===== config.mk =====
export PLATFORM = asap7
export DESIGN_NAME = bcd_encoder_seq_flat
export DESIGN_NICKNAME = d
export VERILOG_FILES = /design/src/rtl/bcd_encoder_seq_if.sv /design/src/rtl/bcd_encoder_seq.sv /design/src/flat_wrapper.sv
export SDC_FILE = /design/constraint.sdc
export NUM_CORES = 1
export LEC_CHECK = 0
export BUFFER_PORTS_ARGS = -buffer_cell BUFx2_ASAP7_75t_R
export CAP_MARGIN = 5
export CORE_MARGIN = 2.5
export CORE_UTILIZATION = 58
export CORNER = WC
export DETAILED_ROUTE_END_ITERATION = 8
export PLACE_DENSITY = 0.84
export SETUP_SLACK_MARGIN = 40.0
export SYNTH_ARGS = -nofsm -noshare
export SYNTH_HDL_FRONTEND = slang
export SYNTH_SLANG_ARGS = --single-unit

===== constraint.sdc =====
# times in ps, capacitances in fF
create_clock -name i_clock -period 460 [get_ports i_clock]
set_input_delay 23 -clock i_clock [delete_from_list [all_inputs] [get_ports i_clock]]
set_output_delay 23 -clock i_clock [all_outputs]
set_load 0.5 [all_outputs]

===== src/rtl/bcd_encoder_seq_if.sv =====
// rtl/bcd_encoder_seq_if.sv - stream handshake bundle for the iterative binary-to-BCD converter
// Purpose: groups the input stream (i_valid/o_ready/i_bin), the output stream
//          (o_valid/i_ready/o_bcd) and the o_busy status of bcd_encoder_seq.
// Ports (signals):
//   i_valid, i_bin[N-1:0]  upstream value offer
//   o_ready                converter can accept (idle)
//   o_valid, o_bcd[W-1:0]  finished packed BCD result, digit k at [4k+3:4k]
//   i_ready                downstream takes the result
//   o_busy                 conversion in progress
// Modports: slave = converter side, master = producer/consumer side.
interface bcd_encoder_seq_if #(
  parameter int N = 8
);
  localparam int W = N + (N - 4) / 3 + 1;

  logic         i_valid;
  logic         o_ready;
  logic [N-1:0] i_bin;
  logic         o_valid;
  logic         i_ready;
  logic [W-1:0] o_bcd;
  logic         o_busy;

  modport slave (
    input  i_valid, i_bin, i_ready,
    output o_ready, o_valid, o_bcd, o_busy
  );

  modport master (
    output i_valid, i_bin, i_ready,
    input  o_ready, o_valid, o_bcd, o_busy
  );
endinterface


===== src/rtl/bcd_encoder_seq.sv =====
// rtl/bcd_encoder_seq.sv - iterative shift-and-add-3 binary-to-BCD converter, one bit per clock
// Purpose: converts an N-bit unsigned value to packed BCD in exactly N shift cycles,
//          with valid/ready handshakes on both input and output.
// Ports:
//   i_clock    rising-edge clock
//   i_aresetn  asynchronous active-low reset
//   bus        bcd_encoder_seq_if.slave (i_valid/o_ready/i_bin in, o_valid/i_ready/o_bcd out, o_busy)
module bcd_encoder_seq #(
  parameter int N = 8
) (
  input  logic              i_clock,
  input  logic              i_aresetn,
  bcd_encoder_seq_if.slave  bus
);
  localparam int W  = N + (N - 4) / 3 + 1;
  localparam int CW = $clog2(N + 1);
  localparam int SW = W + N;

  typedef enum logic [1:0] {
    IDLE  = 2'd0,
    SHIFT = 2'd1,
    DONE  = 2'd2
  } state_t;

  state_t          state_q, state_d;
  logic [SW-1:0]   sr_q, sr_d;
  logic [CW-1:0]   cnt_q, cnt_d;
  logic [W-1:0]    bcd_q, bcd_d;
  logic [W-1:0]    hi_adj;
  logic [SW-1:0]   shifted;

  always_ff @(posedge i_clock or negedge i_aresetn) begin
    if (!i_aresetn) begin
      state_q <= IDLE;
      sr_q    <= '0;
      cnt_q   <= '0;
      bcd_q   <= '0;
    end else begin
      state_q <= state_d;
      sr_q    <= sr_d;
      cnt_q   <= cnt_d;
      bcd_q   <= bcd_d;
    end
  end

  always_comb begin
    state_d = state_q;
    sr_d    = sr_q;
    cnt_d   = cnt_q;
    bcd_d   = bcd_q;

    // Add-3 correction on every full digit nibble; the partial top group
    // (W mod 4 bits) can never exceed 4 and is left untouched.
    hi_adj = sr_q[SW-1:N];
    for (int k = 0; k < W / 4; k++) begin
      if (hi_adj[4*k +: 4] > 4'd4) begin
        hi_adj[4*k +: 4] = hi_adj[4*k +: 4] + 4'd3;
      end
    end
    shifted = {hi_adj, sr_q[N-1:0]} << 1;

    case (state_q)
      IDLE: begin
        if (bus.i_valid) begin
          sr_d    = {{W{1'b0}}, bus.i_bin};
          cnt_d   = CW'(N);
          state_d = SHIFT;
        end
      end
      SHIFT: begin
        sr_d  = shifted;
        cnt_d = cnt_q - CW'(1);
        // o_bcd only ever sees the fully converted value
        if (cnt_q == CW'(1)) begin
          bcd_d   = shifted[SW-1:N];
          state_d = DONE;
        end
      end
      DONE: begin
        if (bus.i_ready) begin
          state_d = IDLE;
        end
      end
      default: state_d = IDLE;
    endcase
  end

  // Status decoded straight from state so reset clears them without a clock
  assign bus.o_ready = (state_q == IDLE);
  assign bus.o_valid = (state_q == DONE);
  assign bus.o_busy  = (state_q == SHIFT);
  assign bus.o_bcd   = bcd_q;
endmodule


===== src/flat_wrapper.sv =====
// flat-port wrapper written by rule: the top's interface ports become plain ports
module bcd_encoder_seq_flat 
#(
  parameter int N = 8
)
  (i_clock, i_aresetn, bus_i_valid, bus_i_bin, bus_i_ready, bus_o_ready, bus_o_valid, bus_o_bcd, bus_o_busy);
  bcd_encoder_seq_if #(.N(N)) bus_i ();
  input  logic i_clock;
  input  logic i_aresetn;
  input wire logic [$bits(bus_i.i_valid)-1:0] bus_i_valid;
  input wire logic [$bits(bus_i.i_bin)-1:0] bus_i_bin;
  input wire logic [$bits(bus_i.i_ready)-1:0] bus_i_ready;
  output wire logic [$bits(bus_i.o_ready)-1:0] bus_o_ready;
  output wire logic [$bits(bus_i.o_valid)-1:0] bus_o_valid;
  output wire logic [$bits(bus_i.o_bcd)-1:0] bus_o_bcd;
  output wire logic [$bits(bus_i.o_busy)-1:0] bus_o_busy;
  assign bus_i.i_valid = bus_i_valid;
  assign bus_i.i_bin = bus_i_bin;
  assign bus_i.i_ready = bus_i_ready;
  assign bus_o_ready = bus_i.o_ready;
  assign bus_o_valid = bus_i.o_valid;
  assign bus_o_bcd = bus_i.o_bcd;
  assign bus_o_busy = bus_i.o_busy;
  bcd_encoder_seq #(.N(N)) u_core (.i_clock(i_clock), .i_aresetn(i_aresetn), .bus(bus_i));
endmodule

After elaboration in Yosys (flattened, before gate mapping)
Index checks and enable logic that the tools add are counted.

word-level totals
  logic and storage cells = 30
  bits in registers = 33
  bits of input ports = 12

cells by class
  multiplexer cells = 10
  magnitude comparators = 2
  reduce and logical (&&, ||, !) cells = 5
  $add $sub $neg = 3
  equality and inequality tests = 6

operators with widths
  operator                                               count
  one-hot mux 17 bit (2 select lines)                    1
  2-to-1 mux 17 bit                                      1
  2-to-1 mux 4 bit                                       3
  adder 4 x 2 -> 4 bit, second input constant            2
  > comparator 4 x 3 -> 1 bit, second input constant     2
  one-hot mux 4 bit (2 select lines)                     1
  2-to-1 mux 2 bit                                       3
  one-hot mux 2 bit (3 select lines)                     1
  equality test 4 x 1 -> 1 bit, second input constant    1
  inequality test 2 bit, second input constant           2
  AND reduction 2 bit                                    2
  subtractor 4 x 1 -> 4 bit, second input constant       1
  AND reduction 3 bit                                    1
  equality test 2 x 1 -> 1 bit, second input constant    1
  equality test 2 bit, second input constant             1
  zero test 2 bit                                        1
  inequality test 2 x 1 -> 1 bit, second input constant  1
  nonzero test 2 bit                                     1

Longest topological paths before layout
Gate-level depths: netlist of run 1.

  word-level depth = 3
  depth in mapped cells = 6

Worst setup path before layout of run 1
Ideal clock, no wire load.

  path type = register to register
  start = reg u_core.state_q[1]
  end = reg u_core.sr_q[14]
  setup slack = 121.6 ps
  data arrival time = 305.2 ps
  library setup time = 33.3 ps
  stages on the path, launching flop included = 6
  data required time = 426.7 ps
  cells stage by stage = DFFASRHQNx1 -> BUFx6f -> OAI21x1 -> BUFx3 -> AO32x1 -> BUFx2

between the ends
  word-level cells in the longest chain between the ends = 3
  elaborated cells on any way between the ends = 6
  classes of those cells = eq/ne (2); mux (1); reduce/logical (3)

RTL lines
  what                                                                          line                   RTL
  from (decl)                                                                   bcd_encoder_seq.sv:25  state_t state_q, state_d;
  from (signal assigned)                                                        bcd_encoder_seq.sv:39  state_q <= state_d;
  equality test 2 x 1 -> 1 bit / zero test 2 bit (equally long branches)        bcd_encoder_seq.sv:62  case (state_q)
  nonzero test 2 bit (no line) / inequality test 2 bit (equally long branches)  --
  AND reduction 2 bit (no line)                                                 --
  to (signal assigned)                                                          bcd_encoder_seq.sv:40  sr_q <= sr_d;
  to (decl)                                                                     bcd_encoder_seq.sv:26  logic [SW-1:0] sr_q, sr_d;

Several ways; a longest one is shown, not always the timed one.
A chain may end at the register's enable or synchronous reset.

Final worst setup path of run 1
  start = reg u_core.state_q[1]
  end = out bus_o_busy

between the ends
  word-level cells in the longest chain between the ends = 1

RTL lines
  what                          line                   RTL
  equality test 2 x 1 -> 1 bit  bcd_encoder_seq.sv:91  assign bus.o_busy = (state_q == SHIFT);
  to (decl)                     flat_wrapper.sv:16     output wire logic [$bits(bus_i.o_busy)-1:0] bus_o_busy;

No other way between the ends.

==> results of run 1 <==
==> layout by cell type (no fill, tap or decap), types with 3 or more instances in the layout <==
cell type and n:
NOR2x1 3, OR3x1 9, AO21x1 11, BUFx2 47
OA211x2 13, OA21x2 9, AND2x2 4, AOI21x1 13
OAI21x1 4, INVx1 25, AO32x1 6, DFFASRHQNx1 33
TIEHIx1 33, NAND2x1 11, OAI22x1 4
==> flip-flops by register name (all words and copies together), names as in the netlist <==
| register | count |
|---|---|
| u_core.cnt_q | 4 |
| u_core.state_q | 2 |
| u_core.sr_q | 17 |
| u_core.bus.o_bcd | 10 |
==> final timing paths <==
kind | start | to | slack [ps]
worst max-delay path | u_core.state_q[1]$_DFFE_PN0P_ | bus_o_busy | 58
worst min-delay path | i_aresetn | u_core.bus.o_bcd[1]$_DFFE_PN0P_ | 5
worst max register to register | u_core.cnt_q[0]$_DFFE_PN0P_ | u_core.bus.o_bcd[7]$_DFFE_PN0P_ | 58
worst min register to register | u_core.sr_q[3]$_DFFE_PN0P_ | u_core.sr_q[3]$_DFFE_PN0P_ | 81
max in group asynchronous | i_aresetn | u_core.cnt_q[0]$_DFFE_PN0P_ | 404
min in group i_clock | bus_i_valid | u_core.cnt_q[3]$_DFFE_PN0P_ | 16
==> area by class of cell <==
cell class                      count  area, um^2
Sequential cell                    33        12.5
Multi-Input combinational cell     98        10.4
Fill cell                         215        10.3
Timing Repair Buffer               41        2.99
Tie cell                           33        1.44
Tap cell                           46        1.34
Inverter                           28        1.33
Clock buffer                        7       0.612
==> power breakdown <==
group          internal [mW]  leakage [nW]  total (mW)  switching, mW
sequential             0.113          77.6       0.146         0.0338
clock                 0.0160          8.96      0.0365         0.0205
combinational         0.0941           177       0.180         0.0857
total                  0.223           263       0.363          0.140
==> kinds of logic after synthesis <==
family / Yosys count / synth area share [%]
AOI/OAI and AO/OA: 61 / 26.6
xor gates and xnor gates: 2 / 1.25
buffers and inverters: 42 / 10.5
DFF: 33 / 48.8
other: 1 / 0.171
and+or+nand+nor: 35 / 12.7
==> routing by layer <==
metal	global-route usage (%)	vias to the layer above	routed length (um)
M5	1.32	0	11
M7	0	-	0
M1	-	689	-
M2	7.93	995	154
M6	0	0	0
M4	2.73	13	63
M3	9.08	114	247
==> worst max-delay path: cells and delay by family (launching register included) <==
family | cells | cell delay (ps)
and+or+nand+nor | 1 | 61
DFF | 1 | 101
buffers and inverters | 3 | 139
==> timing repair <==
item                                   4_1_cts  5_1_grt
hold buffers                                13        1
endpoints found under the hold margin       43        1
gates resized for setup                      0        0
==> impl_metrics.env, run 1 <==
export IMPL_path_common_cell="BUFx2"
export IMPL_ys_top_cells_by_area="DFFASRHQNx1 49%, AOI21x1 5.9%, OA211x2 5.9%, INVx1 4.3%, AO21x1 3.8%"
export IMPL_syn_inst=174
export IMPL_insertion_delay_ps=76
export IMPL_placed_area_um2=29.0
export IMPL_cp_arrival_ps=379
export IMPL_skew_ps=7.39
export IMPL_instances_no_fill=286
export IMPL_final_cell_area_um2=30.6
export IMPL_cellLeakagePower_nw=263
export IMPL_finalSetupTns_ps=0
export IMPL_vdd_drop_max_v=0.00407
export IMPL_place_hpwl_um=361
export IMPL_dieArea_um2=136
export IMPL_status="finished clean"
export IMPL_finalSetupViolCount=0
export IMPL_synth_commonest_cells="33 x DFFASRHQNx1, 25 x INVx1, 13 x AOI21x1, 13 x OA211x2"
export IMPL_cts_buffers=5
export IMPL_drc=0
export IMPL_rsz0062_at_grt="no"
export IMPL_final_util_pct=74.8
export IMPL_dp_cells=265
export IMPL_wirelength_um=477
export IMPL_worstSetupPathType="reg2out"
export IMPL_yosys_cell_count_top_type="DFFASRHQNx1"
export IMPL_path_cells="BUFx2 -> NAND2x2 -> INVx4 -> BUFx2"
export IMPL_hold_class="in2async"
export IMPL_slew_viol_final=0
export IMPL_synth_cell_types=28
export IMPL_ant_nets=0
export IMPL_grt_first_pass_wirelength_um=773
export IMPL_synth_seq_cells=33
export IMPL_finalHoldWorstSlack_ps=4.62
export IMPL_cts_tree="built"
export IMPL_finalCritPeriodShare_pct=87.4
export IMPL_slew_headroom_pct=32.4
export IMPL_syn_area_um2=25.6
export IMPL_ios=25
export IMPL_cts_root_buf="BUFx2"
export IMPL_wl_per_cell_um=1.67
export IMPL_clkSinkCount=33
export IMPL_synth_top_area_share_pct=48.8
export IMPL_via_count=1811
export IMPL_overflow=0
export IMPL_first_pass_iters=3
export IMPL_ys_flop_type="DFFASRHQNx1"
export IMPL_antennaDiodeCount=0
export IMPL_max_freq_ghz=2.49
export IMPL_final_nets=252
export IMPL_die_w_um=11.6
export IMPL_cts_setup_buffers=0
export IMPL_drt_initial_drc_count=52
export IMPL_grt_pass1_vias=1667
export IMPL_grt_max_degree=34
export IMPL_yosysTopAreaCell="DFFASRHQNx1"
export IMPL_p_per_area_nw_per_um2=11900
export IMPL_cp_slowest_stage_delay_ps=101
export IMPL_synth_area_per_cell_um2=0.147
export IMPL_cts_htree_levels=2
export IMPL_drive_gt1_share_pct=33.3
export IMPL_cp_data_required_time_ps=437
export IMPL_worstSetupEndpointType="primary output"
export IMPL_power_total_mw=0.363
export IMPL_fin_crit_ps=402
export IMPL_critPathSlowestCell="DFFASRHQNx1"
export IMPL_via_per_inst=6.33
export IMPL_worst_slack_ps=57.8
export IMPL_port_buffers=24
export IMPL_tightest_slew_ps=216
export IMPL_place_gp_congestion=0.501
export IMPL_pre_cts_slack_ps=64.8
export IMPL_yosysWarnings=1
export IMPL_start_kind="flip-flop"
export IMPL_grtUsageTotal_pct=4.33
export IMPL_ys_seq_area_share_pct=48.8
export IMPL_clk_path_buf_depth=2
export IMPL_cts_clk_slew_worst_paths_ps=45
export IMPL_syn_to_final_growth_pct=19.5
export IMPL_rr_worst_depth=4
export IMPL_fp_dieH_um=11.6
export IMPL_start_util_pct=62.7
export IMPL_core_area_um2=40.9
export IMPL_async_reset_ff_share_pct=100
export IMPL_cap_violations=0
export IMPL_path_max_fanout=12
export IMPL_hold_violations=0
export IMPL_num_rows=23
No activity file was read; power rests on OpenSTA's default activity.
==> inputs of run 2 (changes only) <==
CELL_PAD_IN_SITES_DETAIL_PLACEMENT = 0   (was default)
CELL_PAD_IN_SITES_GLOBAL_PLACEMENT = 1   (was default)
CORE_UTILIZATION = 47   (was 58)
==> run 2 against run 1 <==
Flip-flop and latch count did not move. Via count up 0.83%. Core utilization fell by 15 points. Wire length rose by 2.7%. Critical path type is now reg2reg. Critical endpoint is now u_core.bus.o_bcd[3]$_DFFE_PN0P_. Clock skew fell by 1.2 ps.
==> impl_metrics.env, run 2 (synthesis gave the netlist of run 1 again) <==
export IMPL_insertion_delay_ps=76
export IMPL_ios=25
export IMPL_final_cell_area_um2=31.0
export IMPL_finalCritPeriodShare_pct=87.4
export IMPL_placed_area_um2=29.2
export IMPL_regMostFlops="u_core.sr_q"
export IMPL_layout_common_cells="50 x BUFx2, 33 x DFFASRHQNx1, 33 x TIEHIx1"
export IMPL_cts_root_buf="BUFx2"
export IMPL_clkSinkCount=33
export IMPL_syn_to_final_growth_pct=21.0
export IMPL_fin_crit_ps=402
export IMPL_dp_cells=271
export IMPL_fp_dieH_um=12.4
export IMPL_via_per_inst=6.19
export IMPL_port_buffers=24
export IMPL_via_count=1826
export IMPL_grt_max_degree=34
export IMPL_cp_data_required_time_ps=506
export IMPL_drc=0
export IMPL_drt_initial_drc_count=32
export IMPL_skew_ps=6.17
export IMPL_pre_cts_slack_ps=54.3
export IMPL_largest_register_ff_count=17
export IMPL_grtUsageTotal_pct=4.05
export IMPL_cap_violations=0
export IMPL_final_common_cell="BUFx2"
export IMPL_core_area_um2=51.6
export IMPL_start_util_pct=49.7
export IMPL_overflow=0
export IMPL_ant_nets=0
export IMPL_vdd_drop_max_v=0.00211
export IMPL_drive_gt1_share_pct=34.2
export IMPL_cts_clk_slew_worst_paths_ps=45
export IMPL_seqPwrFrac_pct=40.3
export IMPL_antennaDiodeCount=0
export IMPL_wirelength_um=490
export IMPL_clk_path_buf_depth=2
export IMPL_dieArea_um2=153
export IMPL_place_gp_congestion=0.509
export IMPL_cts_tree="built"
export IMPL_p_per_area_nw_per_um2=11800
export IMPL_final_util_pct=60.2
export IMPL_cts_resized=0
export IMPL_max_freq_ghz=2.49
export IMPL_cts_htree_levels=2
export IMPL_internal_power_mw=0.224
export IMPL_cp_arrival_ps=448
export IMPL_worstSetupPathType="reg2reg"
export IMPL_tightest_slew_ps=224
export IMPL_power_total_mw=0.365
export IMPL_finalSetupViolCount=0
export IMPL_rsz0062_at_grt="no"
export IMPL_switching_power_mw=0.141
export IMPL_finalHoldWorstSlack_ps=4.77
export IMPL_wl_per_cell_um=1.66
export IMPL_grt_first_pass_wirelength_um=803
export IMPL_hold_violations=0
export IMPL_switching_share_pct=38.6
export IMPL_cts_buffers=5
export IMPL_slew_headroom_pct=30.0
export IMPL_p_comb_share_pct=49.5
export IMPL_worstSetupEndpointType="flip-flop"
export IMPL_cellLeakagePower_nw=267
export IMPL_finalSetupTns_ps=0
export IMPL_hold_class="in2async"
export IMPL_start_kind="flip-flop"
export IMPL_instances_no_fill=295
export IMPL_worst_slack_ps=58.0
export IMPL_status="finished clean"
export IMPL_place_hpwl_um=356
export IMPL_final_nets=255
export IMPL_p_clk_share_pct=10.2
export IMPL_path_max_fanout=15
export IMPL_first_pass_iters=3
export IMPL_num_rows=26
export IMPL_grt_pass1_vias=1627
export IMPL_die_w_um=12.4
export IMPL_slew_viol_final=0
-- run 2: cell types whose count changed in the layout (fill, tap and decap cells not counted), sizes merged --
cell  before  now
BUF       48   51
-- run 2: power by group through the flow --
stage                     sequential, mW  clock [mW]  combinational [mW]
final                              0.147      0.0373               0.181
after global routing               0.150      0.0401               0.192
after CTS                          0.148      0.0377               0.181
after detailed placement           0.150           0               0.178
after global placement             0.149           0               0.176
after floorplan                    0.140           0               0.170
-- run 2: cell type report --
type	instances	area [um^2]
fillers	267	20.5
multi-input cells	98	10.4
repair buffers	44	3.21
clock buffers	7	0.612
tie cells	33	1.44
well taps	52	1.52
flip-flops and latches	33	12.5
inverters	28	1.33
-- run 2: routing by layer --
metal | share of wire [%] | vias up | GRT usage [%] | wire length, um
M1 | - | 695 | - | -
M2 | 37 | 1027 | 8.63 | 181
M3 | 48 | 90 | 7.43 | 235
M4 | 12 | 14 | 2.33 | 59
M5 | 2.4 | 0 | 1.52 | 12
M6 | 0 | 0 | 0 | 0
M7 | 0 | - | 0 | 0
-- run 2: worst max-delay path, stage by stage (launching register included) --
cell,delay (ps)
DFFASRHQNx1,126
NOR2x1,34
AND5x1,93
OA211x2,96
AOI21x1,21
-- run 2: path summary, 6_finish.rpt --
check | end | slack (ps) | cells past startpoint | startpoint
max | u_core.bus.o_bcd[3]$_DFFE_PN0P_ | 58 | 4 | u_core.cnt_q[0]$_DFFE_PN0P_
min | u_core.bus.o_bcd[8]$_DFFE_PN0P_ | 5 | 2 | i_aresetn
max reg2reg | u_core.bus.o_bcd[3]$_DFFE_PN0P_ | 58 | 4 | u_core.cnt_q[0]$_DFFE_PN0P_
min reg2reg | u_core.sr_q[6]$_DFFE_PN0P_ | 81 | 1 | u_core.sr_q[6]$_DFFE_PN0P_
max in group asynchronous | u_core.state_q[1]$_DFFE_PN0P_ | 401 | 2 | i_aresetn
min in group i_clock | u_core.cnt_q[3]$_DFFE_PN0P_ | 16 | 3 | bus_i_valid
-- run 2: timing repair --
| item | 4_1_cts | 5_1_grt |
|---|---|---|
| endpoints found under the hold margin | 44 | 0 |
| setup buffers | 0 | 3 |
| endpoints found under the setup margin | 0 | 5 |
| hold buffers | 14 | 0 |
==> inputs of run 3 (changes only) <==
--- a/constraint.sdc
+++ b/constraint.sdc
@@ -4,2 +4,2 @@
 set_output_delay 23 -clock i_clock [all_outputs]
-set_load 0.5 [all_outputs]
+set_load 10 [all_outputs]
==> run 3 against run 2 <==
Flip-flop and latch count unchanged. Critical path depth is the same. Fmax grew 0.28%. Wire length rose by 0.82%. Non-clock buffer count grew 3. Combinational power increased by 28%. Cell area grew 0.80%. Worst hold slack gained 0.90 ps. Die area unchanged. Clock power about the same. Via count stayed put.
==> impl_metrics.env, run 3 (synthesis gave the netlist of run 1 again) <==
export IMPL_cts_resized=0
export IMPL_p_comb_share_pct=55.8
export IMPL_reg2reg_setup_slack_ps=59
export IMPL_rsz0062_at_grt="no"
export IMPL_insertion_delay_ps=76
export IMPL_final_common_cell="BUFx2"
export IMPL_cp_depth=4
export IMPL_clk_path_buf_depth=2
export IMPL_final_nets=258
export IMPL_vdd_drop_max_v=0.00242
export IMPL_seqPwrFrac_pct=35.3
export IMPL_slew_headroom_pct=28.4
export IMPL_start_kind="flip-flop"
export IMPL_overflow=0
export IMPL_wirelength_um=494
export IMPL_fp_dieH_um=12.4
export IMPL_nFillCells=266
export IMPL_ant_nets=0
export IMPL_first_pass_iters=3
export IMPL_placed_area_um2=29.2
export IMPL_skew_ps=6.13
export IMPL_cts_buffers=5
export IMPL_switching_share_pct=45.3
export IMPL_port_buffers=24
export IMPL_via_per_inst=6.13
export IMPL_slew_viol_final=0
export IMPL_wl_per_cell_um=1.66
export IMPL_worst_slack_ps=59.1
export IMPL_finalHoldWorstSlack_ps=5.67
export IMPL_status="finished clean"
export IMPL_cts_clk_slew_worst_paths_ps=46
export IMPL_p_per_area_nw_per_um2=13300
export IMPL_max_freq_ghz=2.49
export IMPL_finalSetupViolCount=0
export IMPL_layout_common_cells="51 x BUFx2, 33 x DFFASRHQNx1, 33 x TIEHIx1"
export IMPL_worstSetupEndpointType="flip-flop"
export IMPL_finalCritPeriodShare_pct=87.2
export IMPL_grt_max_degree=34
export IMPL_largest_register_ff_count=17
export IMPL_internal_power_mw=0.227
export IMPL_regMostFlops="u_core.sr_q"
export IMPL_cp_data_required_time_ps=506
export IMPL_grt_pass1_vias=1651
export IMPL_switching_power_mw=0.188
export IMPL_cp_buffers_inverters=0
export IMPL_grtUsageTotal_pct=4.07
export IMPL_pre_cts_slack_ps=54.3
export IMPL_hold_violations=0
export IMPL_final_cell_area_um2=31.3
export IMPL_r2r_start="u_core.cnt_q[0]$_DFFE_PN0P_"
export IMPL_cellLeakagePower_nw=273
export IMPL_drive_gt1_share_pct=35.0
export IMPL_num_rows=26
export IMPL_place_hpwl_um=356
export IMPL_finalSetupTns_ps=0
export IMPL_drc=0
export IMPL_hold_class="in2async"
export IMPL_critPathSlowestCell="DFFASRHQNx1"
export IMPL_worstSetupPathType="reg2reg"
export IMPL_die_w_um=12.4
export IMPL_r2r_end="u_core.bus.o_bcd[3]$_DFFE_PN0P_"
export IMPL_cp_slowest_stage_delay_ps=126
export IMPL_cap_violations=0
export IMPL_fin_crit_ps=401
export IMPL_path_max_fanout=15
export IMPL_syn_to_final_growth_pct=22.0
export IMPL_core_area_um2=51.6
export IMPL_dieArea_um2=153
export IMPL_p_clk_share_pct=8.9
export IMPL_start_util_pct=49.7
export IMPL_grt_first_pass_wirelength_um=808
export IMPL_clkSinkCount=33
export IMPL_rr_worst_depth=4
export IMPL_ios=25
export IMPL_tightest_slew_ps=229
export IMPL_critPathTopFamily="flip-flops"
export IMPL_cts_htree_levels=2
export IMPL_cp_arrival_ps=447
export IMPL_via_count=1826
export IMPL_place_gp_congestion=0.509
export IMPL_antennaDiodeCount=0
export IMPL_cts_root_buf="BUFx2"
export IMPL_cts_tree="built"
export IMPL_power_total_mw=0.416
export IMPL_drt_initial_drc_count=43
export IMPL_path_cells="NOR2x1 -> AND5x1 -> OA211x2 -> AOI21x1"
-- run 3: cell types whose count changed in the layout (fill, tap and decap cells not counted), sizes merged --
| cell | previous run | this run |
|---|---|---|
| BUF | 51 | 54 |
-- run 3: timing repair --
item / 4_1_cts / 5_1_grt
pin swaps: 0 / 1
setup endpoints to repair: 1 / 1
hold buffers: 14 / 0
hold endpoints to repair: 44 / 0
setup buffers: 4 / 2
-- run 3: worst reg2reg max path: stages (launching register included) --
cell and delay (ps):
DFFASRHQNx1 126, NOR2x1 34, AND5x1 93, OA211x2 98, AOI21x1 21
-- run 3: layer usage --
| layer | routed length (um) | vias to the layer above | track usage [%] |
|---|---|---|---|
| M2 | 182 | 1025 | 8.63 |
| M5 | 12 | 0 | 1.52 |
| M4 | 61 | 14 | 2.33 |
| M1 | - | 701 | - |
| M6 | 0 | 0 | 0 |
| M7 | 0 | - | 0 |
| M3 | 237 | 86 | 7.55 |
-- run 3: cell type report --
cell class,instances,area (um^2),area share [%]
Clock buffer,7,0.612,1.96
Sequential cell,33,12.5,40.0
Inverter,28,1.33,4.24
Multi-Input combinational cell,98,10.4,33.3
Tie cell,33,1.44,4.62
Timing Repair Buffer,47,3.46,11.1
Tap cell,52,1.52,4.85
-- run 3: metrics by stage --
stage | cells | util [%]
detailed placement | 271 | 56.6
global route | 298 | 60.6
finish | 298 | 60.6
floorplan | 206 | -
global placement | 271 | 56.6
CTS | 296 | 60.4
-- run 3: power groups by stage --
stage | Clock [mW] | Sequential (mW) | Combinational (mW)
after floorplan | 0 | 0.140 | 0.217
after global placement | 0 | 0.149 | 0.224
after detailed placement | 0 | 0.150 | 0.226
after CTS | 0.0377 | 0.147 | 0.232
after global routing | 0.0401 | 0.149 | 0.243
final | 0.0372 | 0.147 | 0.232
-- run 3: how the worst max path moves through the flow --
| stage | endpoint | slack [ps] | startpoint |
|---|---|---|---|
| after floorplan | u_core.sr_q[7]$_DFFE_PN0P_ | 115 | u_core.state_q[0]$_DFFE_PN0P_ |
| after global placement | u_core.bus.o_bcd[6]$_DFFE_PN0P_ | 63 | u_core.state_q[1]$_DFFE_PN0P_ |
| after detailed placement | u_core.bus.o_bcd[3]$_DFFE_PN0P_ | 54 | u_core.state_q[1]$_DFFE_PN0P_ |
| after CTS | bus_o_busy | 47 | u_core.state_q[0]$_DFFE_PN0P_ |
| after global routing | u_core.bus.o_bcd[6]$_DFFE_PN0P_ | 44 | u_core.cnt_q[0]$_DFFE_PN0P_ |
| final | u_core.bus.o_bcd[3]$_DFFE_PN0P_ | 59 | u_core.cnt_q[0]$_DFFE_PN0P_ |
